--- src/rtl/multiple_sequencer.sv ---
// Load/store-multiple beat sequencer.
// It walks a 10-bit register list, lowest bit first. Each unstalled cycle it
// issues one register number and one word address.
module multiple_sequencer (
    input  logic        clk,
    input  logic        rst_n,
    input  logic        start,
    input  logic [9:0]  list_in,
    input  logic [31:0] base_addr,
    input  logic        stall,
    input  logic        flush,
    output logic        multiple_stable,
    output logic        multiple_pulse,
    output logic [9:0]  list_count,
    output logic [3:0]  reg_sel,
    output logic [31:0] addr_out,
    output logic        xfer_valid,
    output logic [31:0] wb_addr,
    output logic        done
);

    typedef enum logic {IDLE, ACTIVE} state_t;

    state_t      state_q;
    logic [9:0]  list_q;
    logic [31:0] addr_q;
    logic [31:0] wb_q;
    logic        pulse_q;
    logic        done_q;

    logic        active;
    logic [9:0]  list_d;
    logic [31:0] addr_d;
    logic [31:0] wb_d;
    logic [3:0]  pop;
    logic [3:0]  sel;

    assign active = (state_q == ACTIVE);
    // Clearing the lowest set bit gives the list that remains after this beat.
    assign list_d = list_q & (list_q - 10'd1);
    assign addr_d = addr_q + 32'd4;

    // Writeback base = base + 4 * number of registers in the incoming list.
    always_comb begin
        pop = '0;
        for (int i = 0; i < 10; i++) pop = pop + {3'b000, list_in[i]};
        wb_d = base_addr + {26'd0, pop, 2'b00};
    end

    // Register number of the lowest set bit; LR and PC map to 14 and 15.
    always_comb begin
        sel = '0;
        for (int i = 9; i >= 0; i--) begin
            if (list_q[i]) sel = (i < 8) ? 4'(i) : 4'(i + 6);
        end
    end

    assign multiple_stable = active;
    assign multiple_pulse  = pulse_q;
    assign list_count      = active ? list_d : '0;
    assign reg_sel         = active ? sel : '0;
    assign addr_out        = addr_q;
    assign wb_addr         = wb_q;
    assign xfer_valid      = active & ~stall & ~flush;
    assign done            = done_q;

    // Sequencer FSM. Flush wins over everything. Stall freezes an active
    // sequence, but it does not stop a new sequence from being accepted.
    always_ff @(posedge clk or negedge rst_n) begin
        if (!rst_n) begin
            state_q <= IDLE;
            list_q  <= '0;
            addr_q  <= '0;
            wb_q    <= '0;
            pulse_q <= 1'b0;
            done_q  <= 1'b0;
        end else begin
            done_q <= xfer_valid && (list_d == '0);
            if (flush) begin
                state_q <= IDLE;
                list_q  <= '0;
                pulse_q <= 1'b0;
            end else if (state_q == IDLE) begin
                if (start && (list_in != '0)) begin
                    state_q <= ACTIVE;
                    list_q  <= list_in;
                    addr_q  <= base_addr;
                    wb_q    <= wb_d;
                    pulse_q <= 1'b1;
                end
            end else if (!stall) begin
                list_q  <= list_d;
                addr_q  <= addr_d;
                pulse_q <= 1'b0;
                if (list_d == '0) state_q <= IDLE;
            end
        end
    end

endmodule

--- config.mk ---
export PLATFORM = ihp-sg13g2
export DESIGN_NAME = multiple_sequencer
export DESIGN_NICKNAME = d
export VERILOG_FILES = /design/src/rtl/multiple_sequencer.sv
export SDC_FILE = /design/constraint.sdc
export NUM_CORES = 1
export LEC_CHECK = 0
export BUFFER_PORTS_ARGS = -buffer_cell sg13g2_buf_1
export CORE_ASPECT_RATIO = 1.4
export CORE_UTILIZATION = 46
export CTS_CLUSTER_SIZE = 4
export DETAILED_ROUTE_END_ITERATION = 8
export PLACE_DENSITY = 0.77
export SLEW_MARGIN = 20
export SYNTH_ARGS = -nofsm -noshare
export SYNTH_HDL_FRONTEND = slang
export SYNTH_SLANG_ARGS = --single-unit
--- constraint.sdc ---
create_clock -name clk -period 9.2 [get_ports clk]
set_input_delay 2.76 -clock clk [delete_from_list [all_inputs] [get_ports clk]]
set_output_delay 2.76 -clock clk [all_outputs]
set_load 0.01 [all_outputs]
--- ihp-sg13g2_excerpts/config.mk ---
# Excerpt of ihp-sg13g2/config.mk
# A value set with ?= is a default, which the design's own settings replace.
export DONT_USE_CELLS += \
sg13g2_lgcp_1 \
sg13g2_sighold \
sg13g2_slgcp_1 \
sg13g2_dfrbp_2
export MIN_ROUTING_LAYER    ?= Metal2
export MAX_ROUTING_LAYER    ?= Metal5
--- ihp-sg13g2_excerpts/tech.lef ---
# Excerpt of ihp-sg13g2/lef/sg13g2_tech.lef
LAYER Metal2
  TYPE ROUTING ;
  DIRECTION VERTICAL ;
  PITCH 0.48 ;
  WIDTH 0.20 ;
END Metal2
LAYER Metal3
  TYPE ROUTING ;
  DIRECTION HORIZONTAL ;
  PITCH 0.42 ;
  WIDTH 0.20 ;
END Metal3
LAYER Metal4
  TYPE ROUTING ;
  DIRECTION VERTICAL ;
  PITCH 0.48 ;
  WIDTH 0.20 ;
END Metal4
LAYER Metal5
  TYPE ROUTING ;
  DIRECTION HORIZONTAL ;
  PITCH 0.42 ;
  WIDTH 0.20 ;
END Metal5
# Excerpt of ihp-sg13g2/lef/sg13g2_stdcell.lef
SITE CoreSite
  CLASS CORE ;
  SIZE 0.48 BY 3.78 ;
END CoreSite
--- ihp-sg13g2_excerpts/setRC.tcl ---
# Excerpt of ihp-sg13g2/setRC.tcl
# Resistance in kohm and capacitance in pF, per um of wire. Final timing uses extracted values instead.
set_layer_rc -layer Metal2 -resistance 2.53519E-03 -capacitance 1.69121E-04
set_layer_rc -layer Metal3 -resistance 1.54329E-03 -capacitance 1.82832E-04
set_layer_rc -layer Metal4 -resistance 6.31424E-04 -capacitance 1.66454E-04
set_layer_rc -layer Metal5 -resistance 6.84051E-04 -capacitance 8.57431E-05
set_wire_rc -signal -resistance 2.07259E-03 -capacitance 1.73072E-04
set_wire_rc -clock -resistance 2.48603E-03 -capacitance 1.44812E-04
--- ihp-sg13g2_excerpts/cells.lib ---
/* Parts of the Liberty data used for synthesis and timing (excerpt, values as in the source).
   Cells: for some kinds of gate, the type with the most instances after synthesis of run 1. It also
   covers part of the worst setup path after layout of run 1. Some of that path's arcs have their
   delay table, in full. The other tables are samples, cut to their first index points. Everything
   else is left out. */
/* ihp-sg13g2/lib/sg13g2_stdcell_typ_1p20V_25C.lib */
library (sg13g2_stdcell_typ_1p20V_25C) {
  delay_model : table_lookup;
  capacitive_load_unit (1,pf);
  leakage_power_unit : "1pW";
  time_unit : "1ns";
  voltage_unit : "1V";
  nom_temperature : 25;
  nom_voltage : 1.2;
  operating_conditions (sg13g2_stdcell_typ_1p20V_25C) {
    process : 1;
    temperature : 25;
    voltage : 1.2;
  }
  lu_table_template (TIMING_DELAY_7x7ds1) {
    variable_1 : input_net_transition;
    variable_2 : total_output_net_capacitance;
  }
  power_lut_template (passive_POWER_7x1ds1) {
    variable_1 : input_transition_time;
  }
  cell (sg13g2_a21oi_1) {
    area : 9.072;
    cell_leakage_power : 114.477;
    pin (Y) {
      direction : "output";
      function : "!((A1*A2)+B1)";
      max_capacitance : 0.3;
    }
    pin (A1) {
      direction : "input";
      capacitance : 0.00301392;
      rise_capacitance : 0.00298592;
      fall_capacitance : 0.00304192;
    }
    pin (A2) {
      direction : "input";
      capacitance : 0.00304949;
      rise_capacitance : 0.00309582;
      fall_capacitance : 0.00300316;
    }
    pin (B1) {
      direction : "input";
      capacitance : 0.00287829;
      rise_capacitance : 0.0029488;
      fall_capacitance : 0.00280779;
    }
  }
  cell (sg13g2_buf_1) {
    area : 7.2576;
    pin (X) {
      direction : "output";
      function : "A";
      max_capacitance : 0.3;
      timing () {
        related_pin : "A";
        timing_sense : positive_unate;
        timing_type : combinational;
        cell_rise (TIMING_DELAY_7x7ds1) {
          index_1 ("0.0186, 0.0966, 0.174, 0.3294, 0.6408, 1.263, 2.5074");
          index_2 ("0.001, 0.0234, 0.039, 0.0648, 0.108, 0.18, 0.3");
          values ( \
            "0.0497009, 0.115315, 0.158891, 0.230819, 0.350969, 0.551218, 0.884669", \
            "0.0829743, 0.149228, 0.192875, 0.26469, 0.385024, 0.585176, 0.91895", \
            "0.103788, 0.170779, 0.214343, 0.286279, 0.406452, 0.606907, 0.940268", \
            "0.132908, 0.202704, 0.246186, 0.317797, 0.437829, 0.63809, 0.971759", \
            "0.172056, 0.249008, 0.292117, 0.363637, 0.483223, 0.683356, 1.01661", \
            "0.224761, 0.315172, 0.358203, 0.429152, 0.5489, 0.747993, 1.08054", \
            "0.295565, 0.406667, 0.45348, 0.525325, 0.64542, 0.845755, 1.1786" \
          );
        }
        cell_fall (TIMING_DELAY_7x7ds1) {
          index_1 ("0.0186, 0.0966, 0.174, 0.3294, 0.6408, 1.263, 2.5074");
          index_2 ("0.001, 0.0234, 0.039, 0.0648, 0.108, 0.18, 0.3");
          values ( \
            "0.0526983, 0.107891, 0.142774, 0.200168, 0.296146, 0.455843, 0.722237", \
            "0.0854813, 0.142136, 0.177085, 0.234525, 0.330515, 0.491617, 0.756459", \
            "0.105421, 0.163464, 0.198522, 0.256115, 0.352066, 0.511884, 0.778005", \
            "0.132725, 0.194589, 0.229552, 0.287209, 0.383192, 0.54323, 0.809102", \
            "0.16867, 0.237272, 0.27227, 0.32979, 0.425438, 0.585066, 0.851331", \
            "0.212305, 0.292907, 0.329177, 0.387075, 0.482603, 0.641712, 0.908017", \
            "0.262584, 0.362418, 0.402889, 0.463657, 0.559591, 0.719389, 0.985341" \
          );
        }
      }
    }
    pin (A) {
      direction : "input";
      capacitance : 0.00226339;
      rise_capacitance : 0.00229273;
      fall_capacitance : 0.00223405;
    }
  }
  cell (sg13g2_dfrbpq_1) {
    area : 48.9888;
    cell_leakage_power : 510.516;
    pin (Q) {
      direction : "output";
      function : "IQ";
      max_capacitance : 0.3;
    }
    pin (CLK) {
      direction : "input";
      capacitance : 0.00276968;
      rise_capacitance : 0.00296935;
      fall_capacitance : 0.00253673;
      internal_power () {
        rise_power (passive_POWER_7x1ds1) {
          index_1 ("0.0186, 0.0966");
          values ( \
            "0.0110468, 0.0106605" \
          );
        }
      }
    }
    pin (D) {
      direction : "input";
      capacitance : 0.00141962;
      rise_capacitance : 0.00140953;
      fall_capacitance : 0.00142972;
    }
    pin (RESET_B) {
      direction : "input";
      capacitance : 0.00508666;
      rise_capacitance : 0.00509659;
      fall_capacitance : 0.00507838;
    }
    ff (IQ,IQN) {
      clear : "RESET_B'";
      clocked_on : "CLK";
      next_state : "D";
    }
  }
  cell (sg13g2_nand2_1) {
    area : 7.2576;
    cell_leakage_power : 81.2456;
    pin (Y) {
      direction : "output";
      function : "!(A*B)";
      max_capacitance : 0.3;
    }
    pin (A) {
      direction : "input";
      capacitance : 0.00288593;
      rise_capacitance : 0.00292764;
      fall_capacitance : 0.00284422;
    }
    pin (B) {
      direction : "input";
      capacitance : 0.00297812;
      rise_capacitance : 0.00309603;
      fall_capacitance : 0.0028602;
    }
  }
  cell (sg13g2_nor3_1) {
    area : 9.072;
    pin (Y) {
      direction : "output";
      function : "!(A+B+C)";
      max_capacitance : 0.3;
      timing () {
        related_pin : "C";
        timing_sense : negative_unate;
        timing_type : combinational;
        cell_rise (TIMING_DELAY_7x7ds1) {
          index_1 ("0.0186, 0.0966, 0.174, 0.3294, 0.6408, 1.263, 2.5074");
          index_2 ("0.001, 0.0234, 0.039, 0.0648, 0.108, 0.18, 0.3");
          values ( \
            "0.05497, 0.255903, 0.392517, 0.618077, 0.995398, 1.62475, 2.67217", \
            "0.079928, 0.28532, 0.42247, 0.648649, 1.02742, 1.6559, 2.70405", \
            "0.0963977, 0.315647, 0.452484, 0.678887, 1.0568, 1.68655, 2.73439", \
            "0.11943, 0.375461, 0.516709, 0.74326, 1.12112, 1.75048, 2.79877", \
            "0.152682, 0.473243, 0.633798, 0.873176, 1.25466, 1.88333, 2.93113", \
            "0.200094, 0.611651, 0.809913, 1.09075, 1.50509, 2.14683, 3.19143", \
            "0.268871, 0.802406, 1.05985, 1.41127, 1.91209, 2.6306, 3.7215" \
          );
        }
      }
    }
    pin (A) {
      direction : "input";
      capacitance : 0.00301098;
      rise_capacitance : 0.00297013;
      fall_capacitance : 0.00305182;
    }
    pin (B) {
      direction : "input";
      capacitance : 0.00302226;
      rise_capacitance : 0.00301265;
      fall_capacitance : 0.00303188;
    }
    pin (C) {
      direction : "input";
      capacitance : 0.00289876;
      rise_capacitance : 0.00297618;
      fall_capacitance : 0.00282134;
    }
  }
  cell (sg13g2_o21ai_1) {
    area : 9.072;
    cell_leakage_power : 126.64;
    pin (Y) {
      direction : "output";
      function : "!((A1+A2)*B1)";
      max_capacitance : 0.3;
    }
    pin (A1) {
      direction : "input";
      capacitance : 0.00337155;
      rise_capacitance : 0.00346418;
      fall_capacitance : 0.00327892;
    }
    pin (A2) {
      direction : "input";
      capacitance : 0.0033406;
      rise_capacitance : 0.00352754;
      fall_capacitance : 0.00315366;
    }
    pin (B1) {
      direction : "input";
      capacitance : 0.00320963;
      rise_capacitance : 0.00329962;
      fall_capacitance : 0.00311964;
    }
  }
}
Word-level counts from Yosys, hierarchy flattened
Index checks and enable logic that the tools add are counted.
Operators by class
  bitwise gates (word level): 6
  muxes and demuxes: 28
  reductions and logical operators: 9
  $add $sub $neg: 12
  equality and inequality tests: 2
Operators with widths (number)
  two-way mux 32 bit: 3
  two-way mux 10 bit: 5
  two-way mux 4 bit: 11
  adder 32 x 3 -> 32 bit, second input constant: 1
  adder 32 x 6 -> 32 bit: 1
  adder 4 x 1 -> 4 bit: 6
  bitwise AND 10 bit: 1
  logical NOT 10 bit: 1
  nonzero test 10 bit: 1
  subtractor 10 x 1 -> 10 bit, second input constant: 1
  two-way mux 1 bit: 9
  AND reduction 3 bit: 2
  adder 3 x 1 -> 4 bit: 1
  adder 2 x 1 -> 3 bit: 1
  inequality test 3 bit, second input constant: 1
  NOT 1 bit: 3
  nonzero test 3 bit: 1
  adder 1 x 1 -> 2 bit: 1
  bitwise AND 1 bit: 2
  logical AND 1 bit: 2
  inequality test 2 bit, second input constant: 1
  AND reduction 2 bit: 1
  nonzero test 2 bit: 1
Word-level totals
  output and inout port bits: 82
  flip-flop bits (word level): 77
  input bits: 47
  logic and storage cells: 63

Depth between registers and ports, before layout
Gate-level depths: netlist of run 1.
  depth after elaboration: 11
  depth in mapped cells: 17
  gate-level depth less buffers: 12

Worst setup path before layout of run 1
Ideal clock, no wire load.
  path type: input port to output port
  start: input port flush
  end: output port xfer_valid
  slack: 3398 ps
  data arrival time: 3042 ps
  cell stages on the path: 2
  required time: 6440 ps
  path buffers: 1
  path through: buf_1 > nor3_1
Between the ends
  cells in the longest elaborated chain, start to end: 2
Ends and longest elaborated chain
  start, declared: RTL line 11  | input logic flush,
  NOT 1 bit (no line)
  bitwise AND 1 bit: RTL line 64  | assign xfer_valid = active & ~stall & ~flush;
  end, declared: RTL line 17  | output logic xfer_valid,
No other way between the ends.

Final worst setup path of run 1
  start: input port stall
  end: output port xfer_valid
Between the ends
  cells in the longest elaborated chain, start to end: 3
Ends and longest elaborated chain
  start, declared: RTL line 10  | input logic stall,
  NOT 1 bit: RTL line 64
  bitwise AND 1 bit (2 in a row): RTL line 64
No other way between the ends.

The excerpt's cells in the synthesized netlist of run 1
Instances and area
  o21ai_1: number 91, area of all instances 825.6 um^2
  dfrbpq_1: number 77, area of all instances 3772.1 um^2
  nand2_1: number 75, area of all instances 544.3 um^2
  a21oi_1: number 62, area of all instances 562.5 um^2
  buf_1: number 53, area of all instances 384.7 um^2
  nor3_1: number 16, area of all instances 145.2 um^2
  other types (28): number 311, area of all instances 3374.1 um^2
  all cells: number 685, area of all instances 9608.4 um^2

Worst setup path after layout of run 1, arc by arc
Extracted parasitics: loads include the wires, and delays are computed at the effective capacitance, not at the whole load.
Launch
  path type: input port to output port
  input arrival: 2.7600 ns
Arc by arc
  buf_1: pins A->X, edges fall->fall, wire delay to the input 0.0000 ns, input transition 0.0001 ns, fanout 5, load capacitance 0.0267 pF, arc delay 0.1067 ns, output arrival 2.8667 ns
  nor3_1: pins C->Y, edges fall->rise, wire delay to the input 0.0007 ns, input transition 0.0884 ns, fanout 1, load capacitance 0.0029 pF, arc delay 0.0948 ns, output arrival 2.9622 ns
  buf_1: pins A->X, edges rise->rise, wire delay to the input 0.0000 ns, input transition 0.0882 ns, fanout 1, load capacitance 0.0133 pF, arc delay 0.1157 ns, output arrival 3.0780 ns
End of the path
  data arrival time: 3.0782 ns
  required time: 6.4400 ns
  slack: 3.3618 ns

==> results of run 1 <==
-- cell type report --
class	count	share of cell area (%)
tie cells	1	0.0648
multi-input cells	511	45.6
clock inverters	3	0.146
flip-flops and latches	77	33.7
inverters	32	1.56
repair buffers	189	12.3
clock buffers	17	6.69
-- sequential cells by signal, summed over array words and instances (netlist names) --
| name | cells |
|---|---|
| done | 1 |
| list_q | 10 |
| wb_addr | 32 |
| multiple_stable | 1 |
| addr_out | 32 |
| multiple_pulse | 1 |
-- layer usage --
| metal | routed length [microns] | global-route usage (%) | share of wire [%] | vias up |
|---|---|---|---|---|
| Metal1 | - | - | - | 2724 |
| Metal2 | 11400 | 23.3 | 54 | 2298 |
| Metal3 | 8720 | 12.8 | 41 | 160 |
| Metal4 | 899 | 0.0964 | 4.3 | 5 |
| Metal5 | 31 | 0 | 0.15 | - |
-- power by group through the flow --
stage,Combinational (mW),Clock (mW),Sequential (mW)
floorplan,0.135,0,0.583
global placement,0.220,0,0.578
detailed placement,0.222,0,0.580
CTS,0.223,0.374,0.577
global route,0.246,0.387,0.585
finish,0.219,0.369,0.576
-- kinds of logic (layout without fill, tap and decap cells) --
group | Yosys count | after routing | share of synthesized area, %
simple gates | 255 | 255 | 23.6
compound gates | 207 | 207 | 21.7
xor+xnor | 39 | 39 | 5.89
buf+inv | 96 | 241 | 7.55
flops | 77 | 77 | 39.3
other cells | 1 | 1 | 0.0755
mux | 10 | 10 | 1.89
-- metrics by stage --
stage	cells	hold slack, ns	util [%]
2_1_floorplan	685	0.287	-
3_3_place_gp	810	0.270	51.6
3_5_place_dp	810	0.275	51.6
4_1_cts	830	0.282	55.4
5_1_grt	830	0.289	55.4
6_report	830	0.278	55.4
-- cells in the mapped netlist --
master           number
sg13g2_dfrbpq_1      77
sg13g2_buf_1         53
sg13g2_buf_4          3
sg13g2_buf_8          1
sg13g2_inv_1         32
sg13g2_buf_16         1
sg13g2_nor2b_1        3
sg13g2_nor3_1        16
sg13g2_or2_1          4
sg13g2_a22oi_1       17
sg13g2_nand2_1       75
sg13g2_and4_1         9
sg13g2_nand3_1       29
sg13g2_or4_1          1
sg13g2_a221oi_1       3
sg13g2_a21o_1        12
sg13g2_o21ai_1       91
sg13g2_and3_1        10
sg13g2_buf_2          6
sg13g2_or3_1          3
sg13g2_a21oi_1       62
sg13g2_tielo          1
sg13g2_nor2_1        45
sg13g2_xnor2_1       36
sg13g2_nand3b_1       4
sg13g2_a21oi_2       22
sg13g2_nor4_1         4
sg13g2_mux2_1        10
sg13g2_nand4_1       21
sg13g2_nand2b_1      11
sg13g2_xor2_1         3
sg13g2_and3_2         1
sg13g2_nor3_2         1
sg13g2_and2_1        18
-- final timing paths --
path,start,end,slack (ns),cells after the start
setup / recovery,stall,xfer_valid,3.36,3
hold / removal,wb_addr[16],wb_addr[16],0.28,2
setup reg to reg,multiple_stable,addr_out[31],6.73,11
hold reg to reg,wb_addr[16],wb_addr[16],0.28,2
max in group asynchronous,rst_n,wb_addr[4],5.69,4
min in group asynchronous,rst_n,list_q[7],2.78,1
-- worst min-delay path, stage by stage, from the launching register on --
cell and delay (ns):
sg13g2_dfrbpq_1 0.17, sg13g2_nand2_1 0.04, sg13g2_o21ai_1 0.04
==> results_tabular.tex, run 1 <==
\begin{tabular}{lr}
\hline
Metric & Value \\
\hline
\multicolumn{2}{l}{\textbf{Run status}} \\
Outcome & finished with violations \\
Violations in the final reports & max-fanout violations \\
\multicolumn{2}{l}{\textbf{Worst setup path}} \\
Classification of the worst setup path & in2out \\
Worst endpoint required time & approximately 6.4 ns \\
Delay of the slowest cell on the worst path & roughly 0.12 ns \\
Worst path arrival time & just over 3 ns \\
Critical-path top delay cell & sg13g2\_buf\_1 \\
Cell class contributing the biggest share of worst-path delay & buffers and inverters \\
Ordered cell list for the critical path & buf\_1 > nor3\_1 > buf\_1 \\
Crit path buf inv count & 2 \\
Element type at the critical path end & output port \\
CP startpoint kind & input port \\
Most numerous cell on the critical path & sg13g2\_buf\_1 \\
Biggest fanout along the worst timing path & 5 \\
\multicolumn{2}{l}{\textbf{Placement}} \\
Detailed placer's ending HPWL & 17200 microns \\
PortBufs & roughly 130 \\
Final GP Congestion & 0.547 \\
Placed instance area & 0.0104 sq mm \\
Pre-CTS setup slack & around 3.2 ns \\
\multicolumn{2}{l}{\textbf{Clock tree}} \\
Number of buffers created by CTS & 17 \\
Setup Buffers After CTS & 0 \\
TritonCTS clock tree & done \\
Clock Pin Slew Worst Setup and Hold Paths & roughly 0.030 ns \\
Resized cells post-CTS & 0 \\
Post-cts hold buffer count & 0 \\
Maximum count of clock buffers along a single path & 2 \\
H-tree levels & 4 \\
Clock latency of the later-clocked register in the worst-skew pair & a little under 0.3 ns \\
\# clock sinks & 77 \\
Clk root buf & sg13g2\_buf\_8 \\
\multicolumn{2}{l}{\textbf{Global route}} \\
Largest net degree at the start of global routing & 17 \\
Number of global-route vias before repair & 4948 \\
Total gr overflow & 0 \\
Initial antenna violation count & 0 \\
Combined global-route utilization of all metal layers & under 10\% \\
First-pass GRT wire length & about 33000 microns \\
\multicolumn{2}{l}{\textbf{Pwr}} \\
Psw & about 0.28 mW \\
Largest voltage drop on the vdd net & about 0.0042 V \\
Clk network pwr share & roughly a third \\
Sequential share of power & 49.5\% \\
Combinational share of power & a little under a fifth \\
Lkg Pwr & about 600 nW \\
Power Internal & about 0.88 mW \\
Power per standard cell area & 104 mW/mm\^{}2 \\
Overall power consumption & approximately 1.2 mW \\
Switching share of power & roughly 24\% \\
\multicolumn{2}{l}{\textbf{Floorplan}} \\
Site Rows & between 40 and 50 \\
Vertical die dimension & between 200 and 250 microns \\
Tap cells & 0 \\
Area enclosed by the die boundary & between 0.03 and 0.04 sq mm \\
Die width & between 150 and 200 microns \\
Initial cell density of the core & a little under half \\
Core ar. & $\sim$0.020 sq mm \\
Number of I/O pins & 129 \\
\multicolumn{2}{l}{\textbf{Routing}} \\
Antenna viol nets, final & 0 \\
Wire per inst & between 20 and 30 microns \\
Wirelength, routed & around 21000 microns \\
Initial detailed-routing violation count & approximately 390 \\
Count of TritonRoute iterations in the first routing pass & 4 \\
Ratio of routed vias to standard cells & roughly 6.2 \\
Vias & a little over 5k \\
DRC Markers & 0 \\
\multicolumn{2}{l}{\textbf{Synthesis}} \\
Flip-flop and latch count after synthesis & between 70 and 80 \\
Part of the Yosys area used for sequential elements & about two fifths \\
Area share of the largest cell type after synthesis & approximately two fifths \\
Top cells by area, synth & sg13g2\_dfrbpq\_1, sg13g2\_o21ai\_1, sg13g2\_a21oi\_1 \\
Count of unique library cells instantiated by Yosys & 34 \\
Syn\_area\_per\_cell & about 14 sq um \\
Post-synth top area cell & sg13g2\_dfrbpq\_1 \\
Warnings from Yosys & 1 \\
Synthesized instance count & 685 \\
Netlist area before placement & 0.00961 sq mm \\
Synth Net Count & between 700 and 800 \\
\multicolumn{2}{l}{\textbf{Layout}} \\
Layout overhead on the synthesized area & 16.5\% \\
Leading cell types in the layout, fill and taps excluded & sg13g2\_buf\_1, sg13g2\_o21ai\_1, sg13g2\_dfrbpq\_1, sg13g2\_nand2\_1, sg13g2\_a21oi\_1 \\
Filler instances & around 1.2k \\
Count of inserted antenna diode cells & 0 \\
Reg area & approximately 0.0038 sq mm \\
Final design area excluding fillers & between 0.01 and 0.015 sq mm \\
Most common cell after layout, fill and taps aside & sg13g2\_buf\_1 \\
Proportion of layout cells with a drive suffix above 1 & 4.94\% \\
Fin nets & 876 \\
Area of the multi-input gates & 0.00510 sq mm \\
\multicolumn{2}{l}{\textbf{Timing}} \\
Pins over their fanout limit & 1 \\
Share of the cycle needed by the critical path after routing & a little under two thirds \\
Setup violation total in the final timing report & 0 \\
Slew at the pin with the worst max-slew slack & 0.584 ns \\
Unrepaired setup endpoints after global routing & no \\
Post-route worst setup slack & around 3.4 ns \\
Number of hold violations in the final report & 0 \\
Post-Route Skew & 0.00606 ns \\
Fmax & between 0.15 and 0.2 GHz \\
Min Clock Period, post-route & approximately 5.8 ns \\
Max-Slew Margin vs Limit & 76.7\% \\
Setup total negative slack & 0 ns \\
Fin. max-slew vios & 0 \\
\multicolumn{2}{l}{\textbf{Flow run}} \\
MaxCap Viol Count & 0 \\
\multicolumn{2}{l}{\textbf{Min path}} \\
Worst hold path type & reg2reg \\
\hline
\end{tabular}
(Power assumes the default switching activity.)
==> run 2: changes to the inputs <==
Settings changed: ABC_AREA from default to 1, PLACE_DENSITY 0.77 to 0.79.
Clock period 9.2 ns to 6.1 ns, I/O delays scaled along.
==> results_tabular.tex, run 2 <==
\begin{tabular}{lr}
\hline
Metric & Value \\
\hline
\multicolumn{2}{l}{\textbf{Worst setup path}} \\
CP startpoint kind & input port \\
Most numerous cell on the critical path & sg13g2\_nand3\_1 \\
Reg2Reg Depth & 35 (+24) \\
Reg-to-reg startpoint & addr\_out[2] \\
Crit path buf inv count & 2 (unchanged) \\
Worst R2R Setup Slack & 2.40 ns (-4.33 ns) \\
Worst endpoint required time & 6.27 ns (-0.17 ns) \\
Biggest fanout along the worst timing path & 7 (+2) \\
Worst path arrival time & 5.58 ns (+2.50 ns) \\
Setup crit start & list\_in[1] \\
Delay of the slowest cell on the worst path & 0.31 ns (+0.19 ns) \\
Critical-path top delay cell & sg13g2\_nand4\_1 \\
Cell class contributing the biggest share of worst-path delay & simple AND/OR/NAND/NOR gates \\
Element type at the critical path end & register \\
Worst R2R End & addr\_out[31] \\
Classification of the worst setup path & in2reg \\
\multicolumn{2}{l}{\textbf{Clock tree}} \\
Maximum count of clock buffers along a single path & 2 (unchanged) \\
Clk root buf & sg13g2\_buf\_8 \\
Resized cells post-CTS & 0 (unchanged) \\
Clock latency of the later-clocked register in the worst-skew pair & 0.30 ns (about the same) \\
Number of buffers created by CTS & 17 (unchanged) \\
Post-cts hold buffer count & 0 (unchanged) \\
\# clock sinks & 77 (unchanged) \\
Clock Pin Slew Worst Setup and Hold Paths & 0.03 ns (about the same) \\
Setup Buffers After CTS & 0 (unchanged) \\
H-tree levels & 4 (unchanged) \\
TritonCTS clock tree & done \\
\multicolumn{2}{l}{\textbf{Timing}} \\
Fin. max-slew vios & 0 (unchanged) \\
Slew at the pin with the worst max-slew slack & 0.337 ns (-0.247 ns) \\
Post-route worst setup slack & 0.696 ns (-2.67 ns) \\
Fmax & approximately 0.19 GHz \\
Min Clock Period, post-route & roughly 5.4 ns \\
Share of the cycle needed by the critical path after routing & around 89\% \\
Setup violation total in the final timing report & 0 (unchanged) \\
Number of hold violations in the final report & 0 (unchanged) \\
Post-Route Skew & 0.00837 ns (+0.00231 ns) \\
Max-Slew Margin vs Limit & 86.6\% (+9.9 points) \\
Setup total negative slack & 0 ns (unchanged) \\
Unrepaired setup endpoints after global routing & no \\
Pins over their fanout limit & 1 (unchanged) \\
\multicolumn{2}{l}{\textbf{Synthesis}} \\
Count of unique library cells instantiated by Yosys & 31 (-8.8\%) \\
Area share of the largest cell type after synthesis & 44.4\% (+5.2 points) \\
Flip-flop and latch count after synthesis & 77 (unchanged) \\
Netlist area before placement & 0.00849 sq mm (-12\%) \\
Post-synth top area cell & sg13g2\_dfrbpq\_1 \\
Syn\_area\_per\_cell & 13.7 sq um (-2.2\%) \\
Synthesized instance count & 619 (-9.6\%) \\
Top cells by area, synth & sg13g2\_dfrbpq\_1, sg13g2\_a21oi\_1, sg13g2\_xnor2\_1 \\
Part of the Yosys area used for sequential elements & 44.4\% (+5.2 points) \\
Most used flip-flop cell after synthesis & sg13g2\_dfrbpq\_1 \\
Cell with the most instances after synthesis & sg13g2\_inv\_1 \\
Synth Net Count & 666 (-9.0\%) \\
Warnings from Yosys & 1 (unchanged) \\
Ranking of synthesized cells by instance count & sg13g2\_inv\_1, sg13g2\_dfrbpq\_1, sg13g2\_a21oi\_1, sg13g2\_nor2\_1, sg13g2\_nand2\_1 \\
\multicolumn{2}{l}{\textbf{Floorplan}} \\
Initial cell density of the core & 46.8\% (-0.75 points) \\
Die width & 150 microns (-4.7\%) \\
Number of I/O pins & 129 (unchanged) \\
Site Rows & 42 (-4.5\%) \\
Core ar. & 0.0181 sq mm (-10\%) \\
Vertical die dimension & 196 microns (-5.0\%) \\
Area enclosed by the die boundary & 0.0293 sq mm (-9.4\%) \\
Tap cells & 0 (unchanged) \\
\multicolumn{2}{l}{\textbf{Pwr}} \\
Largest voltage drop on the vdd net & 0.00624 V (+49\%) \\
Lkg Pwr & 547 nW (-11\%) \\
Psw & 0.399 mW (+42\%) \\
Sequential share of power & 49.5\% (about the same) \\
Power per standard cell area & 167 mW/mm\^{}2 (+61\%) \\
Switching share of power & 23.3\% (-0.96 points) \\
Overall power consumption & 1.72 mW (+47\%) \\
Combinational share of power & 17.9\% (-0.9 points) \\
Power Internal & 1.32 mW (+49\%) \\
Clk network pwr share & 32.6\% (+0.9 points) \\
\multicolumn{2}{l}{\textbf{Routing}} \\
Count of TritonRoute iterations in the first routing pass & 4 (unchanged) \\
Ratio of routed vias to standard cells & 5.85 (-6.5\%) \\
DRC Markers & 0 (unchanged) \\
Antenna viol nets, final & 0 (unchanged) \\
Vias & 4577 (-12\%) \\
Initial detailed-routing violation count & 342 (-12\%) \\
Wirelength, routed & 19000 microns (-9.9\%) \\
Wire per inst & 24.2 microns (-4.5\%) \\
\multicolumn{2}{l}{\textbf{Layout}} \\
Reg area & 0.00377 sq mm (unchanged) \\
Fin nets & 829 (-5.4\%) \\
Most common cell after layout, fill and taps aside & sg13g2\_buf\_1 \\
Area of the multi-input gates & 0.00396 sq mm (-22\%) \\
Leading cell types in the layout, fill and taps excluded & sg13g2\_buf\_1, sg13g2\_inv\_1, sg13g2\_dfrbpq\_1, sg13g2\_nor2\_1, sg13g2\_a21oi\_1 \\
Filler instances & 1027 (-11\%) \\
Layout overhead on the synthesized area & 20.9\% \\
Count of inserted antenna diode cells & 0 (unchanged) \\
Proportion of layout cells with a drive suffix above 1 & 5.87\% (+0.94 points) \\
\multicolumn{2}{l}{\textbf{Global route}} \\
Global Route Metal2 Usage & 24.3\% (+1.1 points) \\
First-pass GRT wire length & 29400 microns (-10\%) \\
Combined global-route utilization of all metal layers & 8.88\% (+0.094 points) \\
Initial antenna violation count & 0 (unchanged) \\
Fraction of Metal3 tracks used by global routing & 12.1\% (-0.72 points) \\
Largest net degree at the start of global routing & 17 (unchanged) \\
Layer with the highest usage after global routing & Metal2 \\
Total gr overflow & 0 (unchanged) \\
Number of global-route vias before repair & 4501 (-9.0\%) \\
Grt Metal4 use & 0.272\% (+0.18 points) \\
\multicolumn{2}{l}{\textbf{Min path}} \\
Depth of the worst hold-timing path & 2 (unchanged) \\
Endpoint, Worst Hold & addr\_out[1] \\
Startpoint of the lowest-slack hold path & addr\_out[1] \\
Worst hold path type & reg2reg \\
\multicolumn{2}{l}{\textbf{Placement}} \\
Pre-CTS setup slack & 0.496 ns (-2.73 ns) \\
Detailed placer's ending HPWL & 15600 microns (-9.5\%) \\
Final GP Congestion & 0.545 (-0.40\%) \\
PortBufs & 127 (unchanged) \\
\multicolumn{2}{l}{\textbf{Run status}} \\
Violations in the final reports & max-fanout violations \\
Outcome & finished with violations \\
\multicolumn{2}{l}{\textbf{Flow run}} \\
MaxCap Viol Count & 0 (unchanged) \\
\hline
\end{tabular}
==> run 2: cell count changes after synthesis, sizes merged, moves of 5 or more <==
cell	delta
a21oi	-7
and2	-11
and3	-11
and4	-9
buf	-40
inv	+66
mux2	-10
nand3	-5
nand4	-15
nor2	+28
o21ai	-32
==> run 2: worst max path at each step <==
stage / cells past startpoint / slack (ns) / endpoint
6_report: 27 / 0.70 / wb_addr[31]
3_3_place_gp: 27 / 0.73 / wb_addr[30]
4_1_cts: 28 / 0.75 / wb_addr[31]
3_5_place_dp: 28 / 0.50 / wb_addr[30]
5_1_grt: 27 / 0.30 / wb_addr[31]
2_1_floorplan: 26 / 1.28 / wb_addr[30]
==> run 2: layer usage <==
| metal | wire, microns | vias up |
|---|---|---|
| Metal4 | 861 | 0 |
| Metal1 | - | 2405 |
| Metal2 | 10800 | 2027 |
| Metal3 | 7270 | 145 |
| Metal5 | 0 | - |
==> run 2: worst register-to-register path, delay by kind of cell, from the launching register on <==
family | cells | stage delay [ns]
and+or+nand+nor | 24 | 2.75
buffers and inverters | 8 | 0.41
AOI/OAI and AO/OA | 2 | 0.12
DFF | 1 | 0.20
xor gates and xnor gates | 1 | 0.10
==> run 2: per-stage QoR <==
step / hold WS [ns] / utilization, % / std cells / area [sq um]
after global routing: 0.319 / 56.6 / 783 / 10300
after detailed placement: 0.292 / 52.4 / 763 / 9510
final: 0.301 / 56.6 / 783 / 10300
after CTS: 0.302 / 56.6 / 783 / 10300
after global placement: 0.286 / 52.4 / 763 / 9510
after floorplan: 0.291 / - / 619 / 8490
==> run 2: power by group through the flow <==
stage / Clock, mW / Sequential, mW / Combinational (mW)
after floorplan: 0 / 0.866 / 0.166
after global placement: 0 / 0.852 / 0.298
after detailed placement: 0 / 0.855 / 0.308
after CTS: 0.569 / 0.851 / 0.311
after global routing: 0.587 / 0.859 / 0.344
final: 0.560 / 0.850 / 0.306
==> run 2: cells by family (layout without fill, tap and decap cells) <==
group                     Yosys count  count (layout)  synth area share [%]
xor gates and xnor gates           40              40                  6.84
buffers and inverters             122             286                  8.89
DFF                                77              77                  44.4
and+or+nand+nor                   217             217                  21.3
other                               1               1                0.0855
AOI/OAI and AO/OA                 162             162                  18.5
==> run 2: layout make-up <==
class | count | share of cell area, %
Tie cell | 1 | 0.0707
Timing Repair Buffer | 168 | 11.9
Inverter | 98 | 5.33
Clock buffer | 17 | 7.30
Multi-Input combinational cell | 419 | 38.5
Clock inverter | 3 | 0.159
Sequential cell | 77 | 36.7
==> run 3: changes to the inputs <==
--- a/config.mk
+++ b/config.mk
@@ -9,2 +9,3 @@
 export BUFFER_PORTS_ARGS = -buffer_cell sg13g2_buf_1
+export CAP_MARGIN = 20
 export CORE_ASPECT_RATIO = 1.4
==> constraint.sdc (replaced) <==
create_clock -name clk -period 6.1 [get_ports clk]
set_input_delay 0.915 -clock clk [delete_from_list [all_inputs] [get_ports clk]]
set_output_delay 0.915 -clock clk [all_outputs]
set_load 0.01 [all_outputs]
==> results_tabular.tex, run 3 (synthesis results as in run 2) <==
\begin{tabular}{lr}
\hline
Metric & Value \\
\hline
\multicolumn{2}{l}{\textbf{Pwr}} \\
Largest voltage drop on the vdd net & 0.00166 V (-73\%) \\
Power per standard cell area & 167 mW/mm\^{}2 (about the same) \\
Lkg Pwr & 546 nW (-0.31\%) \\
Overall power consumption & 1.71 mW (-0.13\%) \\
\multicolumn{2}{l}{\textbf{Global route}} \\
Total gr overflow & 0 (unchanged) \\
Largest net degree at the start of global routing & 17 (unchanged) \\
Initial antenna violation count & 0 (unchanged) \\
Combined global-route utilization of all metal layers & 8.98\% (+0.098 points) \\
First-pass GRT wire length & 29800 microns (+1.3\%) \\
Number of global-route vias before repair & 4489 (-0.27\%) \\
\multicolumn{2}{l}{\textbf{Layout}} \\
Filler instances & 1030 (+0.29\%) \\
Layout overhead on the synthesized area & 20.9\% (about the same) \\
Fin nets & 828 (-0.12\%) \\
Most common cell after layout, fill and taps aside & sg13g2\_buf\_1 \\
Share of the core filled with cells & 56.6\% (about the same) \\
Leading cell types in the layout, fill and taps excluded & sg13g2\_buf\_1, sg13g2\_inv\_1, sg13g2\_dfrbpq\_1, sg13g2\_nor2\_1, sg13g2\_a21oi\_1 \\
Post-Layout Cell Count & 782 (-0.13\%) \\
Count of inserted antenna diode cells & 0 (unchanged) \\
Proportion of layout cells with a drive suffix above 1 & 5.88\% (+0.0075 points) \\
Final design area excluding fillers & 0.0103 sq mm (about the same) \\
\multicolumn{2}{l}{\textbf{Timing}} \\
Slew at the pin with the worst max-slew slack & 0.368 ns (+0.0316 ns) \\
Fin. max-slew vios & 0 (unchanged) \\
Pins over their fanout limit & 1 (unchanged) \\
Fmax & 0.222 GHz (+20\%) \\
Share of the cycle needed by the critical path after routing & 74.0\% (-15 points) \\
Post-Route Skew & 0.00637 ns (-0.00199 ns) \\
Max-Slew Margin vs Limit & 85.3\% (-1.3 points) \\
Unrepaired setup endpoints after global routing & no \\
Number of hold violations in the final report & 0 (unchanged) \\
Min Clock Period, post-route & 4.51 ns (-0.893 ns) \\
Setup total negative slack & 0 ns (unchanged) \\
Setup violation total in the final timing report & 0 (unchanged) \\
\multicolumn{2}{l}{\textbf{Placement}} \\
Detailed placer's ending HPWL & 15900 microns (+2.0\%) \\
Instance count after placement with tap cells included & 762 (-0.13\%) \\
PortBufs & 127 (unchanged) \\
Final GP Congestion & 0.545 (about the same) \\
Placed instance area & 0.00950 sq mm (about the same) \\
\multicolumn{2}{l}{\textbf{Worst setup path}} \\
Delay of the slowest cell on the worst path & 0.30 ns (about the same) \\
Classification of the worst setup path & in2reg \\
Worst path arrival time & 4.68 ns (-0.90 ns) \\
Crit path buf inv count & 2 (unchanged) \\
Cell class contributing the biggest share of worst-path delay & simple AND/OR/NAND/NOR gates \\
Biggest fanout along the worst timing path & 7 (unchanged) \\
Worst endpoint required time & 6.27 ns (about the same) \\
Critical-path top delay cell & sg13g2\_nand4\_1 \\
CP startpoint kind & input port \\
Element type at the critical path end & register \\
\multicolumn{2}{l}{\textbf{Routing}} \\
Count of TritonRoute iterations in the first routing pass & 4 (unchanged) \\
Vias & 4589 (+0.26\%) \\
Wire per inst & 24.7 microns (+1.9\%) \\
Ratio of routed vias to standard cells & 5.87 (+0.39\%) \\
Initial detailed-routing violation count & 324 (-5.3\%) \\
Antenna viol nets, final & 0 (unchanged) \\
Wirelength, routed & 19300 microns (+1.8\%) \\
DRC Markers & 0 (unchanged) \\
\multicolumn{2}{l}{\textbf{Clock tree}} \\
Clk root buf & sg13g2\_buf\_8 \\
TritonCTS clock tree & done \\
Post-cts hold buffer count & 0 (unchanged) \\
Setup Buffers After CTS & 0 (unchanged) \\
Number of buffers created by CTS & 17 (unchanged) \\
Clock Pin Slew Worst Setup and Hold Paths & 0.03 ns (about the same) \\
Maximum count of clock buffers along a single path & 2 (unchanged) \\
Clock latency of the later-clocked register in the worst-skew pair & 0.30 ns (about the same) \\
Resized cells post-CTS & 0 (unchanged) \\
\# clock sinks & 77 (unchanged) \\
H-tree levels & 4 (unchanged) \\
\multicolumn{2}{l}{\textbf{Floorplan}} \\
Die width & 150 microns (unchanged) \\
Number of I/O pins & 129 (unchanged) \\
Tap cells & 0 (unchanged) \\
Vertical die dimension & 196 microns (unchanged) \\
Core ar. & 0.0181 sq mm (unchanged) \\
Site Rows & 42 (unchanged) \\
Initial cell density of the core & 46.8\% (unchanged) \\
Area enclosed by the die boundary & 0.0293 sq mm (unchanged) \\
\multicolumn{2}{l}{\textbf{Run status}} \\
Outcome & finished with violations \\
Violations in the final reports & max-fanout violations \\
\multicolumn{2}{l}{\textbf{Flow run}} \\
MaxCap Viol Count & 0 (unchanged) \\
\multicolumn{2}{l}{\textbf{Min path}} \\
Worst hold path type & reg2reg \\
\hline
\end{tabular}
[run 3: changes by cell type in the layout (fill, tap and decap cells not counted)]
cell,before,now
sg13g2_buf_1,168,167
[run 3: final cells by class]
type | count | area [sq um] | area share (%)
inverter | 98 | 548 | 5.34
clock inverter | 3 | 16.3 | 0.159
sequential | 77 | 3770 | 36.8
multi-input combinational | 419 | 3960 | 38.6
clock buffer | 17 | 749 | 7.30
timing repair buffer | 167 | 1210 | 11.8
tie | 1 | 7.26 | 0.0707
[run 3: path summary, 6_finish.rpt]
path | depth (start not counted) | start | slack (ns) | endpoint
min reg2reg | 2 | wb_addr[5] | 0.30 | wb_addr[5]
max reg2reg | 35 | addr_out[2] | 2.41 | addr_out[31]
min in group asynchronous | 1 | rst_n | 0.95 | addr_out[22]
max in group asynchronous | 4 | rst_n | 4.34 | wb_addr[2]
min | 2 | wb_addr[5] | 0.30 | wb_addr[5]
max | 29 | list_in[1] | 1.59 | wb_addr[30]
[run 3: routing by layer]
layer	up-vias	routed length, microns	global-route usage, %
Metal5	-	0	0
Metal4	0	866	0.363
Metal3	127	7350	11.9
Metal2	2055	11100	24.9
Metal1	2407	-	-
[run 3: tightest hold or removal path: cells and delay by family (launching register included)]
| kind | cells | cell delay [ns] |
|---|---|---|
| AO/OA/AOI/OAI | 1 | 0.03 |
| flip-flops | 1 | 0.17 |
| AND/OR/NAND/NOR | 1 | 0.06 |
[run 3: per-stage QoR]
stage / worst slack, ns / hold WS, ns
detailed placement: 1.35 / 0.292
global route: 1.22 / 0.313
finish: 1.59 / 0.299
global placement: 1.66 / 0.285
CTS: 1.67 / 0.301
floorplan: 2.19 / 0.291
[run 3: power by group]
part / switching [mW] / internal (mW) / total, mW
logic: 0.191 / 0.114 / 0.305
registers: 0.0407 / 0.808 / 0.849
clock network: 0.166 / 0.393 / 0.560
total: 0.397 / 1.32 / 1.71
